--- src/rtl/wb_mem_sched.sv ---
// Shared-memory Wishbone arbiter for m0 (vcache) and m1 (cpu); m1 wins after STARVE_MAX back-to-back m0 grants.
// Latency: grant registered 1 cycle after cyc, ack/read data combinational, 1-cycle IDLE gap between owners.
// Backpressure: owner stalls until slave ack; ARB_WATCHDOG_EN adds a stb-without-ack timeout that errors and releases.
module wb_mem_sched #(
    parameter int STARVE_MAX = 4,
    parameter int TIMEOUT    = 64,
    parameter int AW         = 32
) (
    input  logic          wb_clk,
    input  logic          wb_rst,
    input  logic [AW-1:0] wb_m0_adr_i,
    input  logic [31:0]   wb_m0_dat_i,
    input  logic [3:0]    wb_m0_sel_i,
    input  logic          wb_m0_cyc_i,
    input  logic          wb_m0_stb_i,
    input  logic          wb_m0_we_i,
    output logic [31:0]   wb_m0_dat_o,
    output logic          wb_m0_ack_o,
    output logic          wb_m0_err_o,
    input  logic [AW-1:0] wb_m1_adr_i,
    input  logic [31:0]   wb_m1_dat_i,
    input  logic [3:0]    wb_m1_sel_i,
    input  logic          wb_m1_cyc_i,
    input  logic          wb_m1_stb_i,
    input  logic          wb_m1_we_i,
    output logic [31:0]   wb_m1_dat_o,
    output logic          wb_m1_ack_o,
    output logic          wb_m1_err_o,
    output logic [AW-1:0] wb_s_adr_o,
    output logic [31:0]   wb_s_dat_o,
    output logic [3:0]    wb_s_sel_o,
    output logic          wb_s_cyc_o,
    output logic          wb_s_stb_o,
    output logic          wb_s_we_o,
    input  logic [31:0]   wb_s_dat_i,
    input  logic          wb_s_ack_i,
    output logic [1:0]    mst_sel,
    output logic [2:0]    starve_cnt
);
    typedef enum logic [1:0] {
        IDLE = 2'd0,
        OWN0 = 2'd1,
        OWN1 = 2'd2
    } state_t;

    localparam logic [2:0] SMAX = 3'(STARVE_MAX);

    state_t     state, state_nxt;
    logic [2:0] starve_q, starve_nxt;
    logic       own0, own1, own_cyc, own_stb, timeout;

    assign own0    = (state == OWN0);
    assign own1    = (state == OWN1);
    assign own_cyc = (own0 & wb_m0_cyc_i) | (own1 & wb_m1_cyc_i);
    assign own_stb = (own0 & wb_m0_stb_i) | (own1 & wb_m1_stb_i);

`ifdef ARB_WATCHDOG_EN
    localparam int WDW = $clog2(TIMEOUT + 1);
    logic [WDW-1:0] wd_cnt;

    // Fires in the TIMEOUT-th strobe cycle that has seen no ack.
    assign timeout = own_stb && !wb_s_ack_i && (wd_cnt == WDW'(TIMEOUT - 1));

    always_ff @(posedge wb_clk) begin
        if (wb_rst || state == IDLE || state_nxt == IDLE) begin
            wd_cnt <= '0;
        end else if (wb_s_ack_i) begin
            wd_cnt <= '0;
        end else if (own_stb) begin
            wd_cnt <= wd_cnt + WDW'(1);
        end
    end
`else
    assign timeout = 1'b0;
`endif

    always_ff @(posedge wb_clk) begin
        if (wb_rst) begin
            state    <= IDLE;
            starve_q <= '0;
        end else begin
            state    <= state_nxt;
            starve_q <= starve_nxt;
        end
    end

    always_comb begin
        state_nxt  = state;
        starve_nxt = starve_q;
        case (state)
            IDLE: begin
                if (wb_m0_cyc_i && (!wb_m1_cyc_i || starve_q < SMAX)) begin
                    state_nxt = OWN0;
                end else if (wb_m1_cyc_i) begin
                    state_nxt = OWN1;
                end
                // Streak only counts m0 wins taken while m1 was actually waiting.
                if (state_nxt == OWN1 || !wb_m1_cyc_i) begin
                    starve_nxt = '0;
                end else if (state_nxt == OWN0 && starve_q < SMAX) begin
                    starve_nxt = starve_q + 3'd1;
                end
            end
            OWN0, OWN1: begin
                if (!own_cyc || timeout) begin
                    state_nxt = IDLE;
                end
            end
            default: state_nxt = IDLE;
        endcase
    end

    assign wb_s_adr_o  = own1 ? wb_m1_adr_i : wb_m0_adr_i;
    assign wb_s_dat_o  = own1 ? wb_m1_dat_i : wb_m0_dat_i;
    assign wb_s_sel_o  = own1 ? wb_m1_sel_i : wb_m0_sel_i;
    assign wb_s_we_o   = (own0 & wb_m0_we_i) | (own1 & wb_m1_we_i);
    assign wb_s_cyc_o  = own_cyc & ~timeout;
    assign wb_s_stb_o  = own_stb & ~timeout;

    assign wb_m0_dat_o = wb_s_dat_i;
    assign wb_m1_dat_o = wb_s_dat_i;
    assign wb_m0_ack_o = wb_s_ack_i & own0;
    assign wb_m1_ack_o = wb_s_ack_i & own1;
    assign wb_m0_err_o = timeout & own0;
    assign wb_m1_err_o = timeout & own1;

    assign mst_sel     = {own1, own0};
    assign starve_cnt  = starve_q;
endmodule

--- config.mk ---
export PLATFORM = asap7
export DESIGN_NAME = wb_mem_sched
export DESIGN_NICKNAME = d
export VERILOG_FILES = /design/src/rtl/wb_mem_sched.sv
export SDC_FILE = /design/constraint.sdc
export NUM_CORES = 1
export LEC_CHECK = 0
export ABC_CLOCK_PERIOD_IN_PS = 190
export BUFFER_PORTS_ARGS = -buffer_cell BUFx2_ASAP7_75t_R
export CORE_MARGIN = 1
export CORE_UTILIZATION = 30
export CORNER = BC
export CTS_BUF_LIST = BUFx4_ASAP7_75t_R BUFx8_ASAP7_75t_R BUFx16f_ASAP7_75t_R
export CTS_CLUSTER_DIAMETER = 8
export DETAILED_ROUTE_END_ITERATION = 7
export PLACE_DENSITY = 0.8
export SYNTH_ARGS = -nofsm -noshare
export SYNTH_HDL_FRONTEND = slang
export SYNTH_SLANG_ARGS = --single-unit
export TNS_END_PERCENT = 50
--- constraint.sdc ---
# times in ps, capacitances in fF
create_clock -name wb_clk -period 190 [get_ports wb_clk]
set_input_delay 28.5 -clock wb_clk [delete_from_list [all_inputs] [get_ports wb_clk]]
set_output_delay 28.5 -clock wb_clk [all_outputs]
set_load 1 [all_outputs]
--- asap7_excerpts/config.mk ---
# Excerpt of asap7/config.mk
# The design's config.mk overrides what is set with ?=.
export DONT_USE_CELLS          = *x1p*_ASAP7* *xp*_ASAP7*
export DONT_USE_CELLS          += SDF* ICG*
export IO_PLACER_H             ?= M4
export IO_PLACER_V             ?= M5
export MIN_ROUTING_LAYER       ?= M2
export MIN_CLK_ROUTING_LAYER   ?= M4
export MAX_ROUTING_LAYER       ?= M7
--- asap7_excerpts/tech.lef ---
# Excerpt of asap7/lef/asap7_tech_1x_201209.lef
LAYER M1
  TYPE ROUTING ;
  DIRECTION VERTICAL ;
  PITCH 0.036 ;
  WIDTH 0.018 ;
END M1
LAYER M2
  TYPE ROUTING ;
  DIRECTION HORIZONTAL ;
  WIDTH 0.018 ;
  PITCH 0.045 0.036 ;
END M2
LAYER M3
  TYPE ROUTING ;
  DIRECTION VERTICAL ;
  PITCH 0.036 ;
  WIDTH 0.018 ;
END M3
LAYER M4
  TYPE ROUTING ;
  DIRECTION HORIZONTAL ;
  PITCH 0.048 ;
  WIDTH 0.024 ;
END M4
LAYER M5
  TYPE ROUTING ;
  DIRECTION VERTICAL ;
  PITCH 0.048 ;
  WIDTH 0.024 ;
END M5
LAYER M6
  TYPE ROUTING ;
  DIRECTION HORIZONTAL ;
  PITCH 0.064 ;
  WIDTH 0.032 ;
END M6
LAYER M7
  TYPE ROUTING ;
  DIRECTION VERTICAL ;
  PITCH 0.064 ;
  WIDTH 0.032 ;
  TYPE ROUTING ;
  DIRECTION VERTICAL ;
END M7
# Excerpt of asap7/lef/asap7sc7p5t_28_R_1x_220121a.lef
SITE asap7sc7p5t
  CLASS CORE ;
  SIZE 0.054 BY 0.270 ;
END asap7sc7p5t
--- asap7_excerpts/setRC.tcl ---
# Excerpt of asap7/setRC.tcl
# Resistance in kohm and capacitance in fF, per um of wire. Final timing uses extracted values instead.
set_layer_rc -layer M2 -resistance 4.62311E-02 -capacitance 1.84542E-01
set_layer_rc -layer M3 -resistance 3.63251E-02 -capacitance 1.53955E-01
set_layer_rc -layer M4 -resistance 2.03083E-02 -capacitance 1.89434E-01
set_layer_rc -layer M5 -resistance 1.93005E-02 -capacitance 1.71593E-01
set_layer_rc -layer M6 -resistance 1.18619E-02 -capacitance 1.76146E-01
set_layer_rc -layer M7 -resistance 1.25311E-02 -capacitance 1.47030E-01
set_wire_rc -signal -resistance 3.23151E-02 -capacitance 1.73323E-01
set_wire_rc -clock -resistance 5.13971E-02 -capacitance 1.44549E-01
--- asap7_excerpts/cells.lib ---
/* An excerpt, not the whole library; the values are those that the flow read. Cells: for some kinds
   of gate, the type with the most total area after synthesis (run 1). It also covers part of the
   worst setup path after layout (run 1). Some of that path's arcs have their delay table, with only
   the index points near the path's slews and loads. Further tables are examples, with their first
   few index points only. Units and nominal conditions, the same in each file, are given once. Other
   cells, attributes and tables are omitted. */
/* asap7/lib/NLDM/asap7sc7p5t_AO_RVT_FF_nldm_211120.lib.gz */
library (asap7sc7p5t_AO_RVT_FF_nldm_211120) {
  delay_model : table_lookup;
  capacitive_load_unit (1,ff);
  leakage_power_unit : "1pW";
  time_unit : "1ps";
  voltage_unit : "1V";
  input_threshold_pct_fall : 50;
  input_threshold_pct_rise : 50;
  nom_temperature : 0;
  nom_voltage : 0.77;
  output_threshold_pct_fall : 50;
  output_threshold_pct_rise : 50;
  slew_lower_threshold_pct_fall : 10;
  slew_lower_threshold_pct_rise : 10;
  slew_upper_threshold_pct_fall : 90;
  slew_upper_threshold_pct_rise : 90;
  operating_conditions (PVT_0P77V_0C) {
    process : 1;
    temperature : 0;
    voltage : 0.77;
  }
  lu_table_template (delay_template_7x7_x1) {
    variable_1 : input_net_transition;
    variable_2 : total_output_net_capacitance;
  }
  cell (AO21x1_ASAP7_75t_R) {
    area : 0.08748;
    leakage_power () {
      value : 82.0151;
    }
    pin (Y) {
      direction : output;
      function : "(A1 * A2) + (B)";
      timing () {
        related_pin : "A2";
        timing_sense : positive_unate;
        timing_type : combinational;
        cell_rise (delay_template_7x7_x1) {
          index_1 ("20, 40, 80");
          index_2 ("0.72, 1.44");
          values ( \
            "15.9433, 18.2661", \
            "18.6427, 20.9522", \
            "22.2918, 24.644" \
          );
        }
      }
    }
    pin (A1) {
      direction : input;
      capacitance : 0.620008;
    }
    pin (A2) {
      direction : input;
      capacitance : 0.634173;
    }
    pin (B) {
      direction : input;
      capacitance : 0.634463;
    }
  }
}
/* asap7/lib/NLDM/asap7sc7p5t_INVBUF_RVT_FF_nldm_220122.lib.gz */
library (asap7sc7p5t_INVBUF_RVT_FF_nldm_211120) {
  lu_table_template (delay_template_7x7_x1) {
    variable_1 : input_net_transition;
    variable_2 : total_output_net_capacitance;
  }
  power_lut_template (power_template_7x7_x1) {
    variable_1 : input_transition_time;
    variable_2 : total_output_net_capacitance;
  }
  cell (BUFx2_ASAP7_75t_R) {
    area : 0.0729;
    leakage_power () {
      value : 86.9786;
    }
    pin (Y) {
      direction : output;
      function : "A";
      timing () {
        related_pin : "A";
        timing_sense : positive_unate;
        timing_type : combinational;
        cell_rise (delay_template_7x7_x1) {
          index_1 ("5, 10, 20");
          index_2 ("1.44, 2.88");
          values ( \
            "12.833, 15.1458", \
            "14.375, 16.6819", \
            "17.1077, 19.4002" \
          );
        }
      }
      internal_power () {
        related_pin : "A";
        rise_power (power_template_7x7_x1) {
          index_1 ("5, 10, 20");
          index_2 ("1.44, 2.88");
          values ( \
            "0.225307, 0.235589", \
            "0.218563, 0.227516", \
            "0.212837, 0.219092" \
          );
        }
      }
    }
    pin (A) {
      direction : input;
      capacitance : 0.577042;
    }
  }
  cell (BUFx6f_ASAP7_75t_R) {
    area : 0.1458;
    pin (Y) {
      direction : output;
      function : "A";
      timing () {
        related_pin : "A";
        timing_sense : positive_unate;
        timing_type : combinational;
        cell_rise (delay_template_7x7_x1) {
          index_1 ("20, 40");
          index_2 ("11.52, 23.04");
          values ( \
            "19.9247, 25.3504", \
            "23.5191, 28.9429" \
          );
        }
        cell_fall (delay_template_7x7_x1) {
          index_1 ("5, 10, 20");
          index_2 ("5.76, 11.52");
          values ( \
            "13.293, 16.0337", \
            "14.9841, 17.745", \
            "18.0847, 20.795" \
          );
        }
      }
    }
    pin (A) {
      direction : input;
      capacitance : 1.33316;
    }
  }
}
/* asap7/lib/NLDM/asap7sc7p5t_SIMPLE_RVT_FF_nldm_211120.lib.gz */
library (asap7sc7p5t_SIMPLE_RVT_FF_nldm_250407) {
  lu_table_template (delay_template_7x7) {
    variable_1 : input_net_transition;
    variable_2 : total_output_net_capacitance;
  }
  power_lut_template (power_template_7x7) {
    variable_1 : input_transition_time;
    variable_2 : total_output_net_capacitance;
  }
  cell (AND3x1_ASAP7_75t_R) {
    area : 0.08748;
    cell_leakage_power : 64.4823;
    leakage_power () {
      value : 64.4823;
    }
    pin (Y) {
      direction : output;
      function : "(A * B * C)";
      internal_power () {
        related_pin : "C";
        rise_power (power_template_7x7) {
          index_1 ("5, 10, 20");
          index_2 ("0.72, 1.44");
          values ( \
            "0.362125, 0.371959", \
            "0.351447, 0.361175", \
            "0.34154, 0.347904" \
          );
        }
      }
    }
    pin (A) {
      direction : input;
      capacitance : 0.653322;
    }
    pin (B) {
      direction : input;
      capacitance : 0.612447;
    }
    pin (C) {
      direction : input;
      capacitance : 0.645417;
    }
  }
  cell (NAND2x2_ASAP7_75t_R) {
    area : 0.1458;
    pin (Y) {
      direction : output;
      function : "(!A) + (!B)";
      timing () {
        related_pin : "A";
        timing_sense : negative_unate;
        timing_type : combinational;
        cell_rise (delay_template_7x7) {
          index_1 ("5, 10, 20");
          index_2 ("2.88, 5.76, 11.52");
          values ( \
            "9.71987, 13.6363, 21.3366", \
            "11.3785, 15.3199, 23.0438", \
            "14.6549, 18.7669, 26.515" \
          );
        }
      }
    }
    pin (A) {
      direction : input;
      capacitance : 2.09909;
    }
    pin (B) {
      direction : input;
      capacitance : 2.22176;
    }
  }
}
/* asap7/lib/NLDM/asap7sc7p5t_SEQ_RVT_FF_nldm_220123.lib */
library (asap7sc7p5t_SEQ_RVT_FF_nldm_220123) {
  lu_table_template (delay_template_7x7) {
    variable_1 : input_net_transition;
    variable_2 : total_output_net_capacitance;
  }
  cell (DFFHQNx2_ASAP7_75t_R) {
    area : 0.30618;
    pin (QN) {
      direction : output;
      function : "IQN";
      timing () {
        related_pin : "CLK";
        timing_sense : non_unate;
        timing_type : rising_edge;
        cell_fall (delay_template_7x7) {
          index_1 ("5, 10");
          index_2 ("1.44, 2.88");
          values ( \
            "39.9083, 43.9944", \
            "41.4538, 45.5373" \
          );
        }
      }
    }
    pin (CLK) {
      direction : input;
      capacitance : 0.521959;
    }
    pin (D) {
      direction : input;
      capacitance : 0.621553;
    }
    ff (IQN,IQNN) {
      clocked_on : "CLK";
      next_state : "!D";
    }
  }
}
Word-level counts from Yosys, hierarchy flattened:

Cells that the tools add are included.

* register bits after elaboration: 5
* logic and storage cells: 39
* bits of input ports: 177
* output and inout bits: 144

* add/sub/neg operators: 1
* bitwise gates (word level): 11
* reductions and logical operators: 9
* $lt $le $gt $ge: 1
* mux-type cells: 10
* equality and inequality tests: 5

Operators with widths (number)
* 2-to-1 mux 32 bit: 2
* AND 1 bit: 8
* 2-to-1 mux 2 bit: 4
* 2-to-1 mux 3 bit: 2
* equality test 2 x 1 -> 1 bit (second input constant): 2
* equality test 2 bit (second input constant): 2
* 2-to-1 mux 4 bit: 1
* one-hot mux 2 bit (2 select lines): 1
* adder 3 x 1 -> 3 bit (second input constant): 1
* less-than comparator 3 bit (second input constant): 1
* bitwise OR 1 bit: 3
* logical AND 1 bit: 2
* zero test 2 bit: 1
* logical OR 1 bit: 2
* != test 2 bit (second input constant): 1
* AND reduction 2 bit: 1
* nonzero test 2 bit: 1
* OR reduction 2 bit: 1
* zero test 1 bit: 1

Longest topological paths before layout:

Gate-level depths: netlist (run 1).

* word-level depth: 9
* depth in mapped cells: 6
* mapped depth without buffers: 4

Least setup slack after synthesis (run 1):

Ideal clock, no wire load.

* path kind: register to output
* start point: register state[1]
* end point: output wb_s_dat_o[10]
* stages on the path, launching flop included: 7
* required time: 161.5 ps
* buffers on the path: 3
* data arrival time: 123.6 ps
* path slack: 37.9 ps
* cell sequence: DFFHQNx1 BUFx6f INVx4 NAND2x2 BUFx6f BUFx6f AO21x2

* cells in the longest elaborated chain, start to end: 2

RTL lines
* start: declaration: line 48 `state_t state, state_nxt;`
* start signal: assignment: line 82 `state <= state_nxt;`
* equality test 2 bit: line 53 `assign own1 = (state == OWN1);`
* 2-to-1 mux 32 bit: line 114 `assign wb_s_dat_o = own1 ? wb_m1_dat_i : wb_m0_dat_i;`
* end: declaration: line 30 `output logic [31:0] wb_s_dat_o,`

No other way between the ends.

Worst setup path after layout (run 1):

* start point: register state[0]
* end point: output wb_s_adr_o[30]

* cells in the longest elaborated chain, start to end: 2

RTL lines
* equality test 2 bit: line 53
* 2-to-1 mux 32 bit: line 113 `assign wb_s_adr_o = own1 ? wb_m1_adr_i : wb_m0_adr_i;`
* end: declaration: line 29 `output logic [AW-1:0] wb_s_adr_o,`

No other way between the ends.

The excerpt's cells in the synthesized netlist (run 1):

Instances and area
* AND3x1: number 71, total area 6.211 µm²
* BUFx2: number 84, total area 6.124 µm²
* AO21x1: number 49, total area 4.287 µm²
* BUFx6f: number 5, total area 0.729 µm²
* NAND2x2: number 1, total area 0.146 µm²
* types not in the excerpt (16): number 54, total area 6.109 µm²
* all cells: number 264, total area 23.605 µm²

Cell delays on the worst setup path of the routed design (run 1):

Loads are pin plus wire capacitance. Wire resistance can move a delay away from a plain table lookup.

* path kind: register to output
* launch clock arrival: 33.3 ps

Arc by arc
* DFFHQNx2: timing arc CLK -> QN, edges rise -> fall, input wire delay 0.0 ps, slew at the input 8.4 ps, fanout 2, load capacitance 2.16 fF, arc delay 42.9 ps
* BUFx6f: timing arc A -> Y, edges fall -> fall, input wire delay 0.1 ps, slew at the input 18.5 ps, fanout 4, load capacitance 6.55 fF, arc delay 17.8 ps
* NAND2x2: timing arc A -> Y, edges fall -> rise, input wire delay 0.4 ps, slew at the input 9.6 ps, fanout 5, load capacitance 6.79 fF, arc delay 16.4 ps
* BUFx6f: timing arc A -> Y, edges rise -> rise, input wire delay 0.5 ps, slew at the input 26.0 ps, fanout 27, load capacitance 21.02 fF, arc delay 22.4 ps
* AO21x1: timing arc A2 -> Y, edges rise -> rise, input wire delay 8.1 ps, slew at the input 36.4 ps, fanout 1, load capacitance 0.82 fF, arc delay 18.5 ps
* BUFx2: timing arc A -> Y, edges rise -> rise, input wire delay 0.1 ps, slew at the input 8.9 ps, fanout 1, load capacitance 1.41 fF, arc delay 13.9 ps

* data arrival time: 174.6 ps
* required time: 161.5 ps
* path slack: -13.1 ps

==> flow_metrics.env, run 1 <==
export IMPL_status="finished with violations"
export IMPL_violations="negative setup slack"
export IMPL_layout_drive_gt1_share_pct=67.14
export IMPL_drv_slew=0
export IMPL_wl_m4_um=168
export IMPL_yosys_area_top_type="AND3x1"
export IMPL_maxSlewHeadroom_pct=88.25
export IMPL_cp_arrival_ps=175
export IMPL_cts_tree="done"
export IMPL_postSynthCellCount=264
export IMPL_min_from="wb_rst"
export IMPL_power_uw=360.1
export IMPL_ys_seq_elements=5
export IMPL_period_minus_slack_ps=203.1
export IMPL_critPathCaptureType="primary output"
export IMPL_synth_distinct_cells=21
export IMPL_grt_pass1_vias=3130
export IMPL_m2_length_um=335
export IMPL_ys_warn_count=1
export IMPL_firstDrtPassIters=3
export IMPL_clk_latency_ps=33
export IMPL_ys_flop_type="DFFHQNx1"
export IMPL_nets=598
export IMPL_max_freq_mhz=4924
export IMPL_layout_cells_non_filler=484
export IMPL_regToRegSetupSlack_ps=35
export IMPL_cp_num_buf_inv=3
export IMPL_power_switching_uw=109.8
export IMPL_num_io_pins=321
export IMPL_clock_root_buffer="BUFx4"
export IMPL_rsz0062_at_grt="yes"
export IMPL_p_comb_share_pct=69.7
export IMPL_worstHoldPathType="in -> reg"
export IMPL_synth_area_top_cells="AND3x1 (26%), BUFx2 (26%), AO21x1 (18%), AO21x2 (8.6%), DFFHQNx1 (6.2%)"
export IMPL_pwr_share_seq_pct=11.9
export IMPL_postRouteAntennaNets=0
export IMPL_place_inst=468
export IMPL_yosysMostFrequentCell="BUFx2"
export IMPL_path_clk_slew_ps=8
export IMPL_fin_area_sq_um=38.65
export IMPL_p_int_uw=250.3
export IMPL_vias=3128
export IMPL_crit_path_end="wb_s_adr_o[30]"
export IMPL_num_rows=32
export IMPL_area_delta_synth_final_pct=63.74
export IMPL_clock_sinks=5
export IMPL_grt_max_degree=36
export IMPL_hold_buffers=0
export IMPL_routed_via_density=6.463
export IMPL_yosysSeqAreaShare_pct=6.177
export IMPL_worst_r2r_endpoint="starve_cnt[1]$_SDFFE_PP0P_"
export IMPL_synthArstFlopShare_pct=0
export IMPL_cp_required_ps=162
export IMPL_finalHoldViolations=0
export IMPL_cp_startpoint="state[0]$_SDFFE_PP0P_"
export IMPL_tightest_slew_ps=37.60
export IMPL_start_kind="flop"
export IMPL_dpl_hpwl_um=842
export IMPL_fin_ws_ps=-13.07
export IMPL_cpMaxStageDelayCell="DFFHQNx2"
export IMPL_core_area_sq_um=76.05
export IMPL_routed_wl_um=1042
export IMPL_r2r_start="state[0]$_SDFFE_PP0P_"
export IMPL_finalHoldWorstSlack_ps=2.794
export IMPL_start_util_pct=31.04
export IMPL_cp_num_cells=5
export IMPL_die_area_sq_um=118.2
export IMPL_crit_chain="BUFx6f, NAND2x2, BUFx6f, AO21x1, BUFx2"
export IMPL_power_leakage_uw=0.02589
export IMPL_path_class="reg -> out"
export IMPL_initialDrtViolationCount=56
export IMPL_syn_cell_area_sq_um=23.61
export IMPL_finalSetupViolCount=66
export IMPL_synth_commonest_cells="BUFx2 (84), AND3x1 (71), AO21x1 (49)"
export IMPL_power_density_mw_per_mm2=9318
export IMPL_path_delay_family="buffers and inverters"
export IMPL_drc=0
export IMPL_grt_pass1_wl_um=1553
export IMPL_cp_max_fo=27
export IMPL_cts_max_path_buffers=2
export IMPL_p_clk_share_pct=18.4
export IMPL_cts_htree_levels=1
export IMPL_place_gp_congestion=0.6081
export IMPL_die_w_um=10.87
export IMPL_ff2ff_path_depth=7
export IMPL_grt_overflow=0
export IMPL_fin_tns_setup_ps=-518.4
export IMPL_syn_area_per_cell_sq_um=0.08941
export IMPL_diodes=0
export IMPL_grt_usage_pct=10.06
export IMPL_ir_drop_mv=2.253
export IMPL_skew_ps=0.6387
export IMPL_worst_path_largest_cell_delay_ps=43
export IMPL_wl_m3_um=400
export IMPL_dpl_instance_area_sq_um=35.59
export IMPL_wire_per_inst_um=2.153
export IMPL_maxCapViolCount=0
export IMPL_port_buffer_count=222
export IMPL_period_share_pct=106.9
export IMPL_crit_top_cell="BUFx6f"
export IMPL_synth_top_area_share_pct=26.31
export IMPL_swShare_pct=30.48
export IMPL_cts_buffers=3
export IMPL_dieHeight_um=10.87
export IMPL_fillers=428
==> how the worst min path moves through the flow <==
stage                                  to  slack (ps)  cells past startpoint
floorplan           state[1]$_SDFFE_PP0P_          24                      1
global placement    state[1]$_SDFFE_PP0P_          37                      2
detailed placement  state[1]$_SDFFE_PP0P_          37                      2
CTS                 state[1]$_SDFFE_PP0P_           2                      2
global route        state[1]$_SDFFE_PP0P_           4                      2
finish              state[1]$_SDFFE_PP0P_           3                      2
==> stage by stage <==
step / util, % / worst slack, ps
final: 50.82 / -13.07
after global placement: 46.80 / 17.19
after global routing: 50.82 / -15.33
after floorplan: - / 37.85
after detailed placement: 46.80 / 17.09
after CTS: 50.73 / -8.900
==> power by group through the flow <==
stage	Clock [uW]	Combinational, uW	Sequential [uW]
6_report	66.3	251	42.9
3_3_place_gp	0	223	44.3
3_5_place_dp	0	224	44.3
5_1_grt	68.5	262	42.9
2_1_floorplan	0	136	43.6
4_1_cts	66.7	251	42.9
==> kinds of logic (layout without fill, tap and decap cells) <==
family / count (synthesis) / after routing / share of synthesized area, %
other cells: 1 / 2 / 0.1853
compound gates: 77 / 77 / 30.88
simple gates: 83 / 83 / 31.38
buf+inv: 98 / 253 / 31.38
flops: 5 / 5 / 6.177
==> cell usage in the layout, fill, tap and decap left out, types with 2 or more instances in the layout <==
| cell | netlist | layout |
|---|---|---|
| INVx4 | 1 | 2 |
| BUFx2 | 84 | 189 |
| BUFx12f | 0 | 2 |
| BUFx3 | 1 | 40 |
| OA21x2 | 4 | 4 |
| INVx1 | 6 | 4 |
| DFFHQNx1 | 5 | 4 |
| AO21x1 | 49 | 49 |
| AO21x2 | 20 | 20 |
| AND3x1 | 71 | 71 |
| AND2x2 | 4 | 3 |
| NAND2x2 | 1 | 2 |
| BUFx6f | 5 | 10 |
| BUFx4 | 0 | 4 |
| AND4x1 | 2 | 2 |
| AND5x1 | 2 | 2 |
| TIELOx1 | 1 | 2 |
==> registers in the layout, summed over array words and instances, names as in the netlist <==
signal / count
starve_cnt: 3
state: 2
==> layer usage <==
layer	GRT usage (%)	up-vias	share of wire [%]
M7	0	-	0
M6	1.183	0	1.2
M5	6.458	40	12
M4	6.319	185	16
M3	17.00	333	38
M2	19.57	1406	32
M1	-	1164	-
==> final cells by class <==
class                      instances  area [sq um]  share of cell area [%]
multi-input combinational        160         14.83                   38.36
inverter                           7        0.4082                   1.056
timing repair buffer             242         19.58                   50.66
tie                                2       0.08748                  0.2263
sequential                         5         1.473                   3.810
tap                               64         1.866                   4.828
clock buffer                       4        0.4082                   1.056
==> timing repair <==
item | CTS | global route
cloned | 2 | 0
hold endpoints to repair | 0 | 0
gates resized for setup | 50 | 5
setup buffers | 10 | 0
setup endpoints to repair | 74 | 71
pin swaps | 17 | 7
No activity file was read; power rests on OpenSTA's default activity.
==> run 2: changes to the inputs <==
- ABC_AREA: not set -> 1
- CORE_UTILIZATION: 30 -> 31
- PLACE_DENSITY: 0.8 -> 0.82
==> flow_metrics.env, run 2 <==
export IMPL_status="finished with violations"
export IMPL_violations="negative setup slack"
export IMPL_postRouteAntennaNets=0
export IMPL_cp_arrival_ps=175
export IMPL_area_delta_synth_final_pct=57.75
export IMPL_grt_max_degree=39
export IMPL_wire_per_inst_um=2.012
export IMPL_tightest_slew_ps=59.47
export IMPL_power_density_mw_per_mm2=9347
export IMPL_p_comb_share_pct=68.4
export IMPL_vias=3046
export IMPL_clk_latency_ps=34
export IMPL_synth_area_top_cells="AND3x1 (26%), BUFx2 (25%), AO21x1 (18%), AO21x2 (8.4%), DFFHQNx1 (6.0%)"
export IMPL_path_clk_slew_ps=9
export IMPL_routed_via_density=6.267
export IMPL_hold_depth=2
export IMPL_p_clk_share_pct=19.0
export IMPL_dpl_instance_area_sq_um=35.49
export IMPL_hold_buffers=0
export IMPL_firstDrtPassIters=3
export IMPL_maxCapViolCount=0
export IMPL_max_freq_mhz=4915
export IMPL_period_minus_slack_ps=203.5
export IMPL_dpl_hpwl_um=768.1
export IMPL_p_int_uw=242.5
export IMPL_ff2ff_path_depth=5
export IMPL_cp_required_ps=162
export IMPL_finalSetupViolCount=71
export IMPL_synth_distinct_cells=22
export IMPL_syn_area_per_cell_sq_um=0.08992
export IMPL_hold_path_endpoint="starve_cnt[2]$_SDFFE_PP0P_"
export IMPL_cts_htree_levels=1
export IMPL_regToRegSetupSlack_ps=17
export IMPL_drc=0
export IMPL_start_util_pct=31.81
export IMPL_synth_top_area_share_pct=25.68
export IMPL_layout_common_cells="BUFx2 (198), AND3x1 (71), AO21x1 (49)"
export IMPL_synth_commonest_cells="BUFx2 (82), AND3x1 (71), AO21x1 (49)"
export IMPL_swShare_pct=32.00
export IMPL_routed_wl_um=978
export IMPL_yosysSeqAreaShare_pct=6.028
export IMPL_worstHoldPathType="in -> reg"
export IMPL_ys_warn_count=1
export IMPL_power_leakage_uw=0.02492
export IMPL_cts_buffers=3
export IMPL_skew_ps=0.7371
export IMPL_die_area_sq_um=117.4
export IMPL_num_rows=32
export IMPL_nets=600
export IMPL_port_buffer_count=222
export IMPL_ir_drop_mv=2.000
export IMPL_post_place_ws_ps=7.383
export IMPL_ys_flop_type="DFFHQNx1"
export IMPL_finalHoldViolations=0
export IMPL_cts_max_path_buffers=2
export IMPL_grt_pass1_wl_um=1482
export IMPL_dieHeight_um=10.83
export IMPL_min_from="wb_rst"
export IMPL_maxSlewHeadroom_pct=81.42
export IMPL_drv_slew=0
export IMPL_rsz0062_at_grt="yes"
export IMPL_start_kind="flop"
export IMPL_synthArstFlopShare_pct=0
export IMPL_wl_m4_um=158
export IMPL_critPathCaptureType="primary output"
export IMPL_path_class="reg -> out"
export IMPL_m2_length_um=293
export IMPL_ys_seq_elements=5
export IMPL_postSynthCellCount=269
export IMPL_pwr_share_seq_pct=12.5
export IMPL_power_switching_uw=114.1
export IMPL_clock_sinks=5
export IMPL_grt_overflow=0
export IMPL_worst_r2r_endpoint="starve_cnt[0]$_SDFFE_PP0P_"
export IMPL_grt_usage_pct=9.433
export IMPL_largest_reg_flops=3
export IMPL_place_gp_congestion=0.5746
export IMPL_wl_m3_um=399
export IMPL_syn_cell_area_sq_um=24.19
export IMPL_period_share_pct=107.1
export IMPL_fin_ws_ps=-13.48
export IMPL_clock_root_buffer="BUFx4"
export IMPL_yosysMostFrequentCell="BUFx2"
export IMPL_grt_pass1_vias=3017
export IMPL_yosys_area_top_type="AND3x1"
export IMPL_cts_tree="done"
export IMPL_cp_max_fo=38
export IMPL_diodes=0
export IMPL_layout_drive_gt1_share_pct=64.45
export IMPL_r2r_start="state[0]$_SDFFE_PP0P_"
export IMPL_core_area_sq_um=76.05
export IMPL_initialDrtViolationCount=68
export IMPL_final_common_cell="BUFx2"
export IMPL_fin_area_sq_um=38.16
export IMPL_num_io_pins=321
export IMPL_die_w_um=10.83
[run 2: changes by cell type after synthesis, moves of 2 or more]
cell / before / now
BUFx6f: 5 / 1
AOI21x1: 0 / 3
BUFx12f: 0 / 3
BUFx3: 1 / 4
INVx1: 6 / 9
NOR2x1: 1 / 4
OA21x2: 4 / 1
AND2x2: 4 / 2
AND4x1: 2 / 0
AND5x1: 2 / 0
BUFx2: 84 / 82
NAND2x1: 2 / 4
[run 2: worst max-delay path: stages (launching register included)]
cell	delay (ps)
DFFHQNx1	41
INVx2	10
BUFx10	20
AND3x1	23
AO21x1	16
BUFx2	14
[run 2: area by class of cell]
| class | instances | area [sq um] |
|---|---|---|
| Clock buffer | 4 | 0.4082 |
| Fill cell | 431 | 37.89 |
| Inverter | 12 | 0.6853 |
| Multi-Input combinational cell | 161 | 14.86 |
| Sequential cell | 5 | 1.473 |
| Tap cell | 64 | 1.866 |
| Tie cell | 2 | 0.08748 |
| Timing Repair Buffer | 232 | 18.02 |
| Timing Repair inverter | 6 | 0.7582 |
[run 2: per-stage QoR]
stage	util, %	hold slack, ps	TNS (ps)	power, uW	instances
final	50.17	2.336	-497.5	356.6	486
after global routing	50.17	2.744	-659.5	368.7	486
after CTS	49.04	2.859	-377.0	347.5	484
after detailed placement	46.66	38.37	0	270.3	470
after global placement	46.66	37.94	0	268.6	470
after floorplan	-	23.23	0	186.8	270
[run 2: what timing repair did]
action | in CTS | in global routing
setup buffers | 5 | 0
cloned | 5 | 2
resized for setup | 22 | 35
setup endpoints to repair | 73 | 71
pin swaps | 0 | 19
[run 2: cells by family (layout without fill, tap and decap cells)]
group	Yosys count	in the layout	share of synthesized area, %
simple gates	83	83	30.56
flops	5	5	6.028
compound gates	78	78	30.62
other cells	1	2	0.1808
buf+inv	102	254	32.61
[run 2: power groups by stage]
stage / logic [uW] / registers [uW] / clock network (uW)
3_5_place_dp: 225 / 45.6 / 0
4_1_cts: 235 / 44.8 / 67.3
3_3_place_gp: 223 / 45.5 / 0
2_1_floorplan: 142 / 45.1 / 0
6_report: 244 / 44.7 / 67.9
5_1_grt: 254 / 44.9 / 69.6
[run 2: how the worst max path moves through the flow]
stage	start	end	depth (start not counted)
4_1_cts	state[0]$_SDFFE_PP0P_	wb_s_adr_o[15]	4
3_5_place_dp	state[0]$_SDFFE_PP0P_	wb_s_dat_o[9]	5
2_1_floorplan	state[1]$_SDFFE_PP0P_	wb_s_dat_o[10]	4
3_3_place_gp	state[0]$_SDFFE_PP0P_	wb_s_dat_o[9]	5
6_report	state[1]$_SDFFE_PP0P_	wb_s_adr_o[15]	5
5_1_grt	state[0]$_SDFFE_PP0P_	wb_s_dat_o[6]	4
[run 2: layer usage]
metal  part of all wire [%]  track usage, %  vias to the layer above
M7                        0               0                        -
M6                      1.0           1.237                        0
M5                       12           6.111                       38
M4                       16           5.483                      186
M3                       41           16.69                      318
M2                       30           17.79                     1343
M1                        -               -                     1161
==> run 3: changes to the inputs <==
- PLACE_DENSITY: 0.82 -> not set
- PLACE_DENSITY_LB_ADDON: not set -> 0.1
==> flow_metrics.env, run 3 (same netlist as run 2, synthesis figures left out) <==
export IMPL_grt_pass1_wl_um=1492
export IMPL_die_area_sq_um=117.4
export IMPL_num_io_pins=321
export IMPL_dpl_instance_area_sq_um=35.93
export IMPL_skew_ps=0.5869
export IMPL_drv_slew=0
export IMPL_swShare_pct=30.87
export IMPL_routed_via_density=6.279
export IMPL_firstDrtPassIters=2
export IMPL_p_int_uw=251.8
export IMPL_largest_reg_flops=3
export IMPL_fillers=459
export IMPL_p_comb_share_pct=69.1
export IMPL_fin_area_sq_um=38.91
export IMPL_core_area_sq_um=76.05
export IMPL_hold_buffers=0
export IMPL_cts_max_path_buffers=2
export IMPL_finalSetupViolCount=71
export IMPL_postRouteAntennaNets=0
export IMPL_die_w_um=10.83
export IMPL_maxSlewHeadroom_pct=86.18
export IMPL_initialDrtViolationCount=65
export IMPL_nets=601
export IMPL_num_rows=32
export IMPL_area_delta_synth_final_pct=60.88
export IMPL_cp_startpoint="state[0]$_SDFFE_PP0P_"
export IMPL_layout_common_cells="BUFx2 (182), AND3x1 (71), AO21x1 (49)"
export IMPL_violations="negative setup slack"
export IMPL_start_kind="flop"
export IMPL_wire_per_inst_um=2.021
export IMPL_clock_sinks=5
export IMPL_diodes=0
export IMPL_clk_latency_ps=34
export IMPL_p_clk_share_pct=18.5
export IMPL_port_buffer_count=222
export IMPL_vias=3058
export IMPL_clock_root_buffer="BUFx4"
export IMPL_power_density_mw_per_mm2=9361
export IMPL_dpl_hpwl_um=770.3
export IMPL_routed_wl_um=984
export IMPL_dieHeight_um=10.83
export IMPL_r2r_start="state[0]$_SDFFE_PP0P_"
export IMPL_finalHoldViolations=0
export IMPL_tightest_slew_ps=44.23
export IMPL_multi_input_area_sq_um=14.86
export IMPL_place_gp_congestion=0.5928
export IMPL_path_clk_slew_ps=9
export IMPL_layout_drive_gt1_share_pct=64.78
export IMPL_pwr_share_seq_pct=12.4
export IMPL_power_leakage_uw=0.02583
export IMPL_status="finished with violations"
export IMPL_grt_usage_pct=9.652
export IMPL_cp_required_ps=162
export IMPL_power_uw=364.3
export IMPL_maxCapViolCount=0
export IMPL_cp_arrival_ps=173
export IMPL_rsz0062_at_grt="yes"
export IMPL_start_util_pct=31.81
export IMPL_min_from="wb_rst"
export IMPL_critPathCaptureType="primary output"
export IMPL_worstHoldPathType="in -> reg"
export IMPL_grt_pass1_vias=3022
export IMPL_cts_tree="done"
export IMPL_ir_drop_mv=2.045
export IMPL_drc=0
export IMPL_max_freq_mhz=4954
export IMPL_fin_ws_ps=-11.87
export IMPL_grt_max_degree=37
export IMPL_cp_max_fo=36
export IMPL_final_common_cell="BUFx2"
export IMPL_period_minus_slack_ps=201.9
export IMPL_grt_overflow=0
export IMPL_period_share_pct=106.2
export IMPL_seq_area_sq_um=1.487
export IMPL_cts_htree_levels=1
export IMPL_path_class="reg -> out"
export IMPL_power_switching_uw=112.4
export IMPL_cts_buffers=3
## run 3: changes by cell type in the layout (fill, tap and decap cells not counted), sizes merged
cell | previous run | this run
BUF | 236 | 242
INV | 18 | 13
## run 3: critical path: stages (launching register included)
cell      delay, ps
DFFHQNx2         49
BUFx5            35
AND3x1           18
AO21x2           17
BUFx2            14
## run 3: area by class of cell
| class | count | share of cell area (%) |
|---|---|---|
| tap | 64 | 4.796 |
| clock buffer | 4 | 1.049 |
| sequential | 5 | 3.822 |
| timing repair buffer | 238 | 50.06 |
| inverter | 12 | 1.723 |
| timing repair inverter | 1 | 0.1499 |
| multi-input combinational | 161 | 38.18 |
| tie | 2 | 0.2248 |
## run 3: what timing repair did
action                                  4_1_cts  5_1_grt
endpoints found under the setup margin       73       72
gates cloned                                  4        2
resized for setup                            56       12
pin swaps                                    39       14
setup buffers                                 4        0
## run 3: stage by stage
step | setup WS (ps) | hold slack [ps] | setup TNS [ps] | std cells | util (%)
3_3_place_gp | 10.25 | 38.22 | 0 | 473 | 47.24
4_1_cts | -9.305 | 2.785 | -488.4 | 485 | 50.46
5_1_grt | -15.11 | 2.854 | -931.8 | 487 | 51.17
6_report | -11.87 | 2.627 | -629.4 | 487 | 51.17
3_5_place_dp | 8.724 | 38.69 | 0 | 473 | 47.24
2_1_floorplan | 36.01 | 23.23 | 0 | 270 | -
## run 3: metal layers
metal	GRT usage (%)	wire length [um]	up-vias
M7	0	0	-
M6	0.9140	8	0
M5	7.639	140	34
M4	5.383	153	173
M3	16.08	376	314
M2	18.58	306	1374
M1	-	-	1163
## run 3: worst paths after layout
path | end | slack (ps) | depth (start not counted)
setup / recovery | wb_s_dat_o[16] | -12 | 4
setup reg to reg | starve_cnt[0]$_SDFFE_PP0P_ | 16 | 5
hold / removal | starve_cnt[2]$_SDFFE_PP0P_ | 3 | 2
hold reg to reg | starve_cnt[0]$_SDFFE_PP0P_ | 45 | 1
## run 3: power by group through the flow
stage                     clock network, uW  registers (uW)  logic (uW)
after global placement                    0            45.7         228
after global routing                   69.3            45.4         263
final                                  67.5            45.2         252
after CTS                              67.7            45.2         249
after detailed placement                  0            45.8         227
after floorplan                           0            45.1         142
